--- src/rtl/sigma_delta_mod.sv ---
// sigma_delta_mod: second-order 1-bit sigma-delta modulator, ZOH-interpolated PCM input.
// Define SDM_DITHER_EN to add +/-1 LSB LFSR dither to the second integrator.
module sigma_delta_mod #(
  parameter int IN_WIDTH  = 24,
  parameter int ACC_WIDTH = 32,
  parameter int OSR       = 64
) (
  input  logic                clk,
  input  logic                rst_n,
  input  logic [IN_WIDTH-1:0] pcm_in,
  input  logic                pcm_valid,
  output logic                pcm_ready,
  input  logic                bit_en,
  output logic                bit_out,
  output logic                bit_valid,
  output logic                underrun
);

  localparam int CW = (OSR > 1) ? $clog2(OSR) : 1;
  localparam int SW = ACC_WIDTH + 2;

  localparam logic signed [SW-1:0] FS =
    {{(SW-IN_WIDTH){1'b0}}, 1'b1, {(IN_WIDTH-1){1'b0}}};
  localparam logic signed [SW-1:0] AMAX =
    {3'b000, {(ACC_WIDTH-1){1'b1}}};
  localparam logic signed [SW-1:0] AMIN =
    {3'b111, {(ACC_WIDTH-1){1'b0}}};

  typedef enum logic {IDLE, RUN} state_e;

  state_e state_q, state_d;

  logic [IN_WIDTH-1:0] cur_q, cur_d;
  logic [IN_WIDTH-1:0] nxt_q, nxt_d;
  logic                nxt_full_q, nxt_full_d;
  logic [CW-1:0]       cnt_q, cnt_d;

  logic signed [ACC_WIDTH-1:0] i1_q, i1_d;
  logic signed [ACC_WIDTH-1:0] i2_q, i2_d;

  logic bit_q, bit_d;
  logic bval_q, bval_d;
  logic unr_q, unr_d;

  logic push, tick, wrap, load, take;

  logic signed [SW-1:0] fb, x, s1, s2, dith;
  logic signed [ACC_WIDTH-1:0] e1, i2n;

  function automatic logic signed [ACC_WIDTH-1:0] sat(
    input logic signed [SW-1:0] v
  );
    if (v > AMAX)      sat = AMAX[ACC_WIDTH-1:0];
    else if (v < AMIN) sat = AMIN[ACC_WIDTH-1:0];
    else               sat = v[ACC_WIDTH-1:0];
  endfunction

  assign push = pcm_valid && pcm_ready;
  assign tick = (state_q == RUN) && bit_en;
  assign wrap = tick && (cnt_q == CW'(OSR - 1));
  assign load = (state_q == IDLE) && nxt_full_q;
  assign take = load || (wrap && nxt_full_q);

`ifdef SDM_DITHER_EN
  logic [15:0] lfsr_q, lfsr_d;

  always_comb begin
    lfsr_d = lfsr_q;
    if (tick)
      lfsr_d = {lfsr_q[0] ^ lfsr_q[2] ^ lfsr_q[3] ^ lfsr_q[5],
                lfsr_q[15:1]};
  end

  always_ff @(posedge clk or negedge rst_n) begin
    if (!rst_n) lfsr_q <= 16'hACE1;
    else        lfsr_q <= lfsr_d;
  end

  assign dith = lfsr_q[0] ? {{(SW-1){1'b0}}, 1'b1} : {SW{1'b1}};
`else
  assign dith = '0;
`endif

  always_ff @(posedge clk or negedge rst_n) begin
    if (!rst_n) begin
      state_q    <= IDLE;
      cur_q      <= '0;
      nxt_q      <= '0;
      nxt_full_q <= 1'b0;
      cnt_q      <= '0;
      i1_q       <= '0;
      i2_q       <= '0;
      bit_q      <= 1'b0;
      bval_q     <= 1'b0;
      unr_q      <= 1'b0;
    end else begin
      state_q    <= state_d;
      cur_q      <= cur_d;
      nxt_q      <= nxt_d;
      nxt_full_q <= nxt_full_d;
      cnt_q      <= cnt_d;
      i1_q       <= i1_d;
      i2_q       <= i2_d;
      bit_q      <= bit_d;
      bval_q     <= bval_d;
      unr_q      <= unr_d;
    end
  end

  always_comb begin
    state_d = state_q;
    unique case (state_q)
      IDLE: if (nxt_full_q) state_d = RUN;
      RUN:  state_d = RUN;
    endcase
  end

  // Sums carry two guard bits so saturation sees the true value.
  always_comb begin
    fb  = bit_q ? FS : -FS;
    x   = {{(SW-IN_WIDTH){cur_q[IN_WIDTH-1]}}, cur_q};
    s1  = {{2{i1_q[ACC_WIDTH-1]}}, i1_q} + x - fb;
    e1  = sat(s1);
    s2  = {{2{i2_q[ACC_WIDTH-1]}}, i2_q}
        + {{2{e1[ACC_WIDTH-1]}}, e1} - fb + dith;
    i2n = sat(s2);
  end

  always_comb begin
    cur_d      = cur_q;
    cnt_d      = cnt_q;
    i1_d       = i1_q;
    i2_d       = i2_q;
    bit_d      = bit_q;
    bval_d     = 1'b0;
    unr_d      = 1'b0;
    nxt_d      = push ? pcm_in : nxt_q;
    nxt_full_d = push || (nxt_full_q && !take);
    if (load) begin
      cur_d = nxt_q;
      cnt_d = '0;
    end
    if (tick) begin
      i1_d   = e1;
      i2_d   = i2n;
      bit_d  = ~i2n[ACC_WIDTH-1];
      bval_d = 1'b1;
      cnt_d  = wrap ? '0 : cnt_q + 1'b1;
      if (wrap) begin
        if (nxt_full_q) cur_d = nxt_q;
        else            unr_d = 1'b1;
      end
    end
  end

  assign pcm_ready = ~nxt_full_q;
  assign bit_out   = bit_q;
  assign bit_valid = bval_q;
  assign underrun  = unr_q;

endmodule
--- config.mk ---
export PLATFORM = asap7
export DESIGN_NAME = sigma_delta_mod
export DESIGN_NICKNAME = d
export VERILOG_FILES = /design/src/rtl/sigma_delta_mod.sv
export SDC_FILE = /design/constraint.sdc
export NUM_CORES = 1
export LEC_CHECK = 0
export BUFFER_PORTS_ARGS = -buffer_cell BUFx2_ASAP7_75t_R
export CAP_MARGIN = 20
export CORE_MARGIN = 0.5
export CORE_UTILIZATION = 40
export CORNER = BC
export DETAILED_ROUTE_END_ITERATION = 6
export SETUP_SLACK_MARGIN = 50.0
export SLEW_MARGIN = 10
export SYNTH_ARGS = -nofsm -noshare
export SYNTH_HDL_FRONTEND = slang
export SYNTH_SLANG_ARGS = --single-unit
--- constraint.sdc ---
# times in ps, capacitances in fF
create_clock -name clk -period 1030 [get_ports clk]
set_input_delay 103 -clock clk [delete_from_list [all_inputs] [get_ports clk]]
set_output_delay 103 -clock clk [all_outputs]
set_load 5 [all_outputs]
==> results.cfg, run 1 <==
[outcome]
run_status = complete, no violations

[grt]
grt_pass1_wl_mm = 8.433
gr-total-overflow = 0
grt_use_total = 0.1157
grt_pass1_vias = 14850
grt_max_degree = 63

[critical_path]
path_depth = 37
timing.rr.end = i2_q[1]
setup.worst_path.start = i1_q[0]
critical_path_peak_fanout = 27
crit_path_end = i2_q[1]
r2r_slack_ps = 64
cpPeakStageDelay_ps = 51
critPathTopFamily = compound AO/OA/AOI/OAI gates
slowest_stage = DFFASRHQNx1_ASAP7_75t_R
timing.critical_path.arrival_ps = 1009
worstSetupStartpointType = register
setup.worst_path.class = register to register
critPathRequiredTime_ps = 1073
crit_buf_inv = 6
rr_startpoint = i1_q[0]
end_kind = register
worst_r2r_path_depth = 37

[routing]
detail_route.vias_per_cell = 8.418
post_drt_wl_per_cell_um = 2.757
wl_m3_mm = 2.786
final_ant_viol_nets = 0
detailedRoute.firstIterationViolations = 419
route.layer.m2.wl_mm = 2.267
routed-wl-m4_um = 480
routed-via-count = 17240
drt-pass1-iter-count = 4
number_of_remaining_drc_errors = 0
final_wirelength_mm = 5.646

[timing]
timing.max_slew.rel_slack = 0.4206
setup_viol = 0
worst_pin_slew_ps = 185.4
slew_viol_final = 0
timing.final.crit_share = 0.9378
report.final.hold_viol_count = 0
layout_min_cycle_time_ps = 966.0
max_freq_ghz = 1.035
final.setup_skew_ps = 19.72
setup_repair_after_global_routing_missed_its_margin = false

[clock_tree]
clockRootBuffer = BUFx8_ASAP7_75t_R
clock_path_buffers = 2
cts-hold-fix-buffers = 0
clkLatencyLatePin_ps = 74
clock_sink_count = 123
cts_buffers = 17
h-tree-depth = 4
tritoncts_clock_tree = built
cts.clk_slew.worst_paths_ps = 11

[logic_synthesis]
synthDominantAreaCellType = DFFASRHQNx1_ASAP7_75t_R
synth_warnings = 1
synthCells = 1725
primary_ff_master_synth = DFFASRHQNx1_ASAP7_75t_R
ys_async_sr_fraction = 1.000
post_synth_instance_area_um2 = 216.6
synth.lib_cells_used.distinct = 51
post-synth-top-count-cell = AND2x2_ASAP7_75t_R
postSynthRegisterBits = 123
ys_seq_area_frac = 0.2152
synthTopCellsByCount = AND2x2_ASAP7_75t_R (140), DFFASRHQNx1_ASAP7_75t_R (123), NAND2x1_ASAP7_75t_R (123), AO21x1_ASAP7_75t_R (115), XNOR2x2_ASAP7_75t_R (108)
synthesis.area_per_instance_um2 = 0.1256
synth_top_cell_area_share = 0.2152
synth_top_cells_by_area = DFFASRHQNx1_ASAP7_75t_R (22%), XNOR2x2_ASAP7_75t_R (8.0%), AND2x2_ASAP7_75t_R (5.7%)

[finish]
n_antenna_cell = 0
flow.area_growth_from_synthesis_pct = 9.052
final_non_filler_cell_area_um2 = 236.2
post_route_cells_drive_above_1_share = 0.4216
nFillCells = 2759
design.final.nets = 1898

[placement]
dp_hpwl_mm = 4.302
place.port_buffers = 31
gpl_congestion = 0.6129
placedInstanceArea_um2 = 223.4

[floorplanning]
ios = 32
die_outline_area_um2 = 589.1
die_width_um = 24.27
die_height_um = 24.27
core_area_um2 = 539.2
row_count = 86
floorplan.initialDensity = 0.4018

[hold_path]
holdCritPathClass = register to register
worst_hold_path.num_cells = 1

[job]
max_capacitance_violation_count = 0
==> registers in the layout, summed over array words and instances, names as in the netlist <==
name and count:
cur_q 24, cnt_q 6, nxt_q 24, underrun 1, bit_valid 1, bit_out 1
nxt_full_q 1, state_q 1, i1_q 32, i2_q 32
==> layout make-up <==
type	instances	area, µm²	share of cell area
well taps	172	5.016	0.02123
clock buffers	19	5.715	0.02419
clock inverters	13	1.910	0.008085
multi-input cells	1398	157.3	0.6659
flip-flops and latches	123	46.63	0.1974
inverters	88	3.937	0.01666
tie cells	123	5.380	0.02277
repair buffers	112	10.34	0.04376
==> how the worst min path moves through the flow <==
stage | start | endpoint | slack (ps)
2_1_floorplan | nxt_q[11] | cur_q[11] | 39
3_3_place_gp | nxt_q[3] | cur_q[3] | 40
3_5_place_dp | nxt_q[18] | cur_q[18] | 40
4_1_cts | nxt_q[12] | cur_q[12] | 33
5_1_grt | nxt_q[7] | cur_q[7] | 35
6_report | nxt_q[4] | cur_q[4] | 34
==> cell families after synthesis <==
family | Yosys count | synth area share
other | 1 | 0.0002019
AND/OR/NAND/NOR | 637 | 0.2677
AO/OA/AOI/OAI | 528 | 0.2932
adder cells (fa/ha/maj) | 85 | 0.05384
flip-flops | 123 | 0.2152
XOR/XNOR | 146 | 0.1084
buffers and inverters | 205 | 0.06145
==> cells in the final DEF, fill, tap and decap left out, types with 13 or more instances in the layout <==
| master | netlist | layout |
|---|---|---|
| AOI21x1_ASAP7_75t_R | 65 | 65 |
| BUFx2_ASAP7_75t_R | 82 | 30 |
| INVx1_ASAP7_75t_R | 85 | 84 |
| BUFx3_ASAP7_75t_R | 27 | 71 |
| DFFASRHQNx1_ASAP7_75t_R | 123 | 123 |
| AND2x2_ASAP7_75t_R | 140 | 139 |
| OA211x2_ASAP7_75t_R | 58 | 58 |
| MAJx2_ASAP7_75t_R | 78 | 78 |
| XNOR2x2_ASAP7_75t_R | 108 | 108 |
| AO22x1_ASAP7_75t_R | 15 | 15 |
| XOR2x2_ASAP7_75t_R | 34 | 34 |
| OA21x2_ASAP7_75t_R | 106 | 107 |
| NAND2x1_ASAP7_75t_R | 123 | 121 |
| OR3x1_ASAP7_75t_R | 68 | 68 |
| AOI211x1_ASAP7_75t_R | 13 | 13 |
| TIEHIx1_ASAP7_75t_R | 1 | 123 |
| OR2x2_ASAP7_75t_R | 48 | 48 |
| BUFx16f_ASAP7_75t_R | 0 | 17 |
| AND3x1_ASAP7_75t_R | 71 | 71 |
| NOR2x1_ASAP7_75t_R | 104 | 103 |
| AOI22x1_ASAP7_75t_R | 24 | 24 |
| AO221x1_ASAP7_75t_R | 15 | 14 |
| AND4x1_ASAP7_75t_R | 32 | 31 |
| OAI21x1_ASAP7_75t_R | 36 | 36 |
| OR4x1_ASAP7_75t_R | 26 | 25 |
| AO21x1_ASAP7_75t_R | 115 | 112 |
==> through the flow <==
step | std cells | hold slack [ps] | worst slack (ps) | setup TNS, ps | util
6_report | 2048 | 33.85 | 64.03 | 0 | 0.4382
5_1_grt | 2048 | 35.37 | 46.66 | 0 | 0.4382
3_3_place_gp | 1963 | 40.13 | 3.637 | 0 | 0.4132
2_1_floorplan | 1847 | 39.49 | 77.15 | 0 | -
3_5_place_dp | 1965 | 40.23 | -11.47 | -197.2 | 0.4143
4_1_cts | 2015 | 32.64 | 51.28 | 0 | 0.4323
==> worst register-to-register path, delay by kind of cell, from the launching register on <==
family                   cells  stage delay, ps
adder cells (fa/ha/maj)      8             242
XOR/XNOR                     1              37
flip-flops                   1              51
AND/OR/NAND/NOR              9             216
buffers and inverters        6             115
AO/OA/AOI/OAI               13             274
==> what timing repair did <==
action                                 CTS  global route
setup buffers                           16            33
resized for setup                        4            10
pin swaps                                8            18
setup endpoints to repair               31            31
endpoints found under the hold margin    0             0
cloned                                   2             0
==> metal layers <==
metal | part of all wire | up-vias | GRT usage
M2 | 0.40 | 9833 | 0.2879
M4 | 0.085 | 77 | 0.02108
M6 | 0 | 0 | 0
M7 | 0 | - | 0
M1 | - | 6299 | -
M5 | 0.020 | 0 | 0.02177
M3 | 0.49 | 1031 | 0.2314
Power of run 1 is not shown: default switching activity piles up to over one toggle a cycle in this logic, so the estimate is an artifact.
==> run 2: changes to the inputs <==
--- a/config.mk
+++ b/config.mk
@@ -10,6 +10,7 @@
 export CORE_MARGIN = 0.5
 export CORE_UTILIZATION = 40
 export CORNER = BC
+export CTS_BUF_LIST = BUFx4_ASAP7_75t_R BUFx8_ASAP7_75t_R BUFx16f_ASAP7_75t_R
 export DETAILED_ROUTE_END_ITERATION = 6
 export SETUP_SLACK_MARGIN = 50.0
 export SLEW_MARGIN = 10
==> run 2 against run 1 <==
- hold slack hardly changed
- sequential share of layout area hardly changed
- flip-flop and latch count stayed put
- global-route usage hardly changed
==> results.cfg, run 2 (synthesized netlist as in run 1, its figures left out) <==
[critical_path]
setup.worst_path.class = register to register
worstSetupStartpointType = register
cpPeakStageDelay_ps = 51
critPathRequiredTime_ps = 1072
slowest_stage = DFFASRHQNx1_ASAP7_75t_R
timing.critical_path.arrival_ps = 1008
critPathTopFamily = compound AO/OA/AOI/OAI gates
critical_path_peak_fanout = 27
r2r_slack_ps = 64
crit_buf_inv = 6
rr_startpoint = i1_q[0]
setup.worst_path.start = i1_q[0]
end_kind = register

[clock_tree]
clockRootBuffer = BUFx8_ASAP7_75t_R
cts.clk_slew.worst_paths_ps = 11
clkLatencyLatePin_ps = 74
cts-hold-fix-buffers = 0
tritoncts_clock_tree = built
cts_buffers = 17
clock_path_buffers = 2
h-tree-depth = 4
clock_sink_count = 123

[timing]
worst_pin_slew_ps = 185.4
setup_repair_after_global_routing_missed_its_margin = false
setup_viol = 0
final.setup_skew_ps = 19.60
report.final.hold_viol_count = 0
timing.final.crit_share = 0.9375
layout_min_cycle_time_ps = 965.6
holdWs_ps = 33.83
max_freq_ghz = 1.036
slew_viol_final = 0
timing.max_slew.rel_slack = 0.4206

[placement]
dp_hpwl_mm = 4.302
placedInstanceArea_um2 = 223.4
gpl_congestion = 0.6129
place.port_buffers = 31
dpl.cell_count = 1965

[finish]
final_cell_count_no_fill = 2048
nFillCells = 2760
flow.area_growth_from_synthesis_pct = 8.972
ff_latch_area_um2 = 46.63
layout.cells.most_common = AND2x2_ASAP7_75t_R
design.final.nets = 1898
post_route_cells_drive_above_1_share = 0.4216
final_non_filler_cell_area_um2 = 236.1
biggestRegsByFlops = i1_q x32, i2_q x32
n_antenna_cell = 0
multi_input_area_um2 = 157.3
layout_common_cells = AND2x2_ASAP7_75t_R (139), DFFASRHQNx1_ASAP7_75t_R (123), TIEHIx1_ASAP7_75t_R (123)

[floorplanning]
die_height_um = 24.27
row_count = 86
ios = 32
floorplan.initialDensity = 0.4018
die_width_um = 24.27
die_outline_area_um2 = 589.1
core_area_um2 = 539.2

[routing]
final_wirelength_mm = 5.648
final_ant_viol_nets = 0
routed-wl-m4_um = 492
number_of_remaining_drc_errors = 0
detail_route.vias_per_cell = 8.433
wl_m3_mm = 2.786
drt-pass1-iter-count = 5
post_drt_wl_per_cell_um = 2.758
route.layer.m2.wl_mm = 2.256
routed-via-count = 17270
detailedRoute.firstIterationViolations = 397

[grt]
grt_pass1_wl_mm = 8.432
gr-total-overflow = 0
grt_use_total = 0.1156
grt_max_degree = 63
grt_pass1_vias = 14850

[job]
max_capacitance_violation_count = 0

[outcome]
run_status = complete, no violations

[hold_path]
holdCritPathClass = register to register
hp-start = nxt_q[4]
-- run 2: cell count changes in the layout (fill, tap and decap cells not counted) --
cell	change
BUFx12_ASAP7_75t_R	-1
INVx2_ASAP7_75t_R	+1
-- run 2: path summary, 6_finish.rpt --
kind / endpoint / cells past startpoint
hold reg to reg: cur_q[4] / 1
setup / recovery: i2_q[1] / 37
max in group asynchronous: i1_q[13] / 2
min in group asynchronous: i2_q[31] / 1
hold / removal: cur_q[4] / 1
setup reg to reg: i2_q[1] / 37
-- run 2: area by class of cell --
class                   instances  area share
clock buffers                  18     0.02322
clock inverters                14    0.008338
inverters                      88     0.01668
multi-input cells            1398      0.6664
flip-flops and latches        123      0.1975
well taps                     172     0.02125
tie cells                     123     0.02279
repair buffers                112     0.04379
-- run 2: what timing repair did --
| item | CTS | global route |
|---|---|---|
| resized for setup | 4 | 10 |
| cloned | 2 | 0 |
| endpoints found under the setup margin | 31 | 31 |
| pin swaps | 8 | 18 |
| setup buffers | 16 | 33 |
-- run 2: metrics by stage --
step                  util  TNS, ps  setup slack, ps
floorplan                -        0            77.15
global placement    0.4132        0            3.637
detailed placement  0.4143   -197.2           -11.47
CTS                 0.4320        0            51.28
global route        0.4378        0            46.66
finish              0.4378        0            64.38
-- run 2: layer usage --
layer | global-route usage | up-vias | share of wire
M5 | 0.02177 | 0 | 0.020
M7 | 0 | - | 0
M3 | 0.2314 | 1043 | 0.49
M6 | 0 | 0 | 0
M4 | 0.02108 | 82 | 0.087
M2 | 0.2878 | 9846 | 0.40
M1 | - | 6299 | -
Power of run 2 is left out for the same reason.
==> run 3: changes to the inputs <==
--- a/config.mk
+++ b/config.mk
@@ -7,11 +7,14 @@
 export LEC_CHECK = 0
 export BUFFER_PORTS_ARGS = -buffer_cell BUFx2_ASAP7_75t_R
 export CAP_MARGIN = 20
+export CELL_PAD_IN_SITES_DETAIL_PLACEMENT = 2
+export CELL_PAD_IN_SITES_GLOBAL_PLACEMENT = 2
 export CORE_MARGIN = 0.5
 export CORE_UTILIZATION = 40
 export CORNER = BC
 export CTS_BUF_LIST = BUFx4_ASAP7_75t_R BUFx8_ASAP7_75t_R BUFx16f_ASAP7_75t_R
 export DETAILED_ROUTE_END_ITERATION = 6
+export PLACE_DENSITY_LB_ADDON = 0.1
 export SETUP_SLACK_MARGIN = 50.0
 export SLEW_MARGIN = 10
 export SYNTH_ARGS = -nofsm -noshare
==> run 3 against run 2 <==
- sequential share of layout area decreased by 0.32 points
- critical path depth decreased by 1
- final cell count increased by 1.4%
- highest routed layer unchanged
- register-to-register slack improved by 3 ps
- die area unchanged
- largest cell class unchanged
==> results.cfg, run 3 (synthesized netlist as in run 1, its figures left out) <==
[routing]
detailedRoute.firstIterationViolations = 407
post_drt_wl_per_cell_um = 3.175
final_wirelength_mm = 6.591
routed-wl-m4_um = 368
route.layer.m2.wl_mm = 2.682
routed-via-count = 17460
number_of_remaining_drc_errors = 0
drt-pass1-iter-count = 6
final_ant_viol_nets = 0
wl_m3_mm = 3.438
detail_route.vias_per_cell = 8.408

[floorplanning]
row_count = 86
ios = 32
floorplan.initialDensity = 0.4018
core_area_um2 = 539.2
die_width_um = 24.27
die_height_um = 24.27
die_outline_area_um2 = 589.1

[timing]
setup_tns_ps = 0
worst_pin_slew_ps = 215.2
setup_repair_after_global_routing_missed_its_margin = false
timing.max_slew.rel_slack = 0.3276
report.final.hold_viol_count = 0
layout_min_cycle_time_ps = 962.1
max_freq_ghz = 1.039
final.setup_skew_ps = 8.123
setup_viol = 0
slew_viol_final = 0
timing.final.crit_share = 0.9341

[critical_path]
critical_path_peak_fanout = 55
timing.critical_path.arrival_ps = 1007
worstSetupStartpointType = register
setup.worst_path.class = register to register
cpPeakStageDelay_ps = 50
slowest_stage = DFFASRHQNx1_ASAP7_75t_R
critPathRequiredTime_ps = 1075
end_kind = register

[clock_tree]
cts_buffers = 17
cts-hold-fix-buffers = 0
clock_path_buffers = 2
clockRootBuffer = BUFx8_ASAP7_75t_R
tritoncts_clock_tree = built
cts.clk_slew.worst_paths_ps = 11
clock_sink_count = 123
clkLatencyLatePin_ps = 65
h-tree-depth = 4

[job]
max_capacitance_violation_count = 0

[finish]
post_route_cells_drive_above_1_share = 0.4307
flow.area_growth_from_synthesis_pct = 10.78
final_non_filler_cell_area_um2 = 240.0
layout.cells.most_common = AND2x2_ASAP7_75t_R
layout_common_cells = AND2x2_ASAP7_75t_R (138), DFFASRHQNx1_ASAP7_75t_R (123), TIEHIx1_ASAP7_75t_R (123)
nFillCells = 3446
biggestRegsByFlops = i1_q x32, i2_q x32
final_cell_count_no_fill = 2076
n_antenna_cell = 0
finish.utilization = 0.4451
design.final.nets = 1926

[placement]
placedInstanceArea_um2 = 224.0
dp_hpwl_mm = 5.084
place.port_buffers = 31
gpl_congestion = 0.5994
dpl.cell_count = 1971

[hold_path]
holdCritPathClass = register to register

[grt]
gr-total-overflow = 0
grt_max_degree = 63
grt_use_total = 0.1335
grt_pass1_wl_mm = 9.580
grt_pass1_vias = 15930

[outcome]
run_status = complete, no violations
-- run 3: metrics by stage --
stage,worst slack [ps],hold slack [ps]
3_5_place_dp,-16.78,40.73
2_1_floorplan,77.15,39.49
5_1_grt,42.84,38.72
6_report,67.85,38.64
3_3_place_gp,2.971,40.70
4_1_cts,49.80,37.10
-- run 3: path summary, 6_finish.rpt --
check,start,to,slack [ps],cells past startpoint
min,nxt_q[14],cur_q[14],39,1
max,i1_q[0],i2_q[19],68,36
max in group asynchronous,rst_n,i2_q[2],828,3
min in group asynchronous,rst_n,i1_q[26],42,1
max reg2reg,i1_q[0],i2_q[19],68,36
min reg2reg,nxt_q[14],cur_q[14],39,1
-- run 3: final cells by class --
cell class              instances  area (µm²)  area share
flip-flops and latches        123       46.63      0.1943
well taps                     172       5.016     0.02090
clock inverters                15       3.310     0.01379
clock buffers                  17       5.307     0.02212
multi-input cells            1397       157.3      0.6556
inverters                      88       3.937     0.01640
repair buffers                141       13.06     0.05444
tie cells                     123       5.380     0.02242
-- run 3: worst max-delay path, delay by kind of cell (launching register included) --
family	cells	cell delay, ps
and+or+nand+nor	10	211
xor gates and xnor gates	1	37
DFF	1	50
adders and majority gates	8	243
AOI/OAI and AO/OA	11	253
buffers and inverters	6	114
-- run 3: per-layer routing --
layer | share of wire | GRT usage
M3 | 0.52 | 0.2851
M4 | 0.056 | 0.02022
M2 | 0.41 | 0.3145
M7 | 0 | 0
M5 | 0.015 | 0.02486
M6 | 0 | 0
-- run 3: what timing repair did --
action,CTS,global route
gates resized for setup,5,13
setup endpoints to repair,31,31
cloned,1,0
pin swaps,5,21
setup buffers,11,61
Power of run 3 is left out for the same reason.
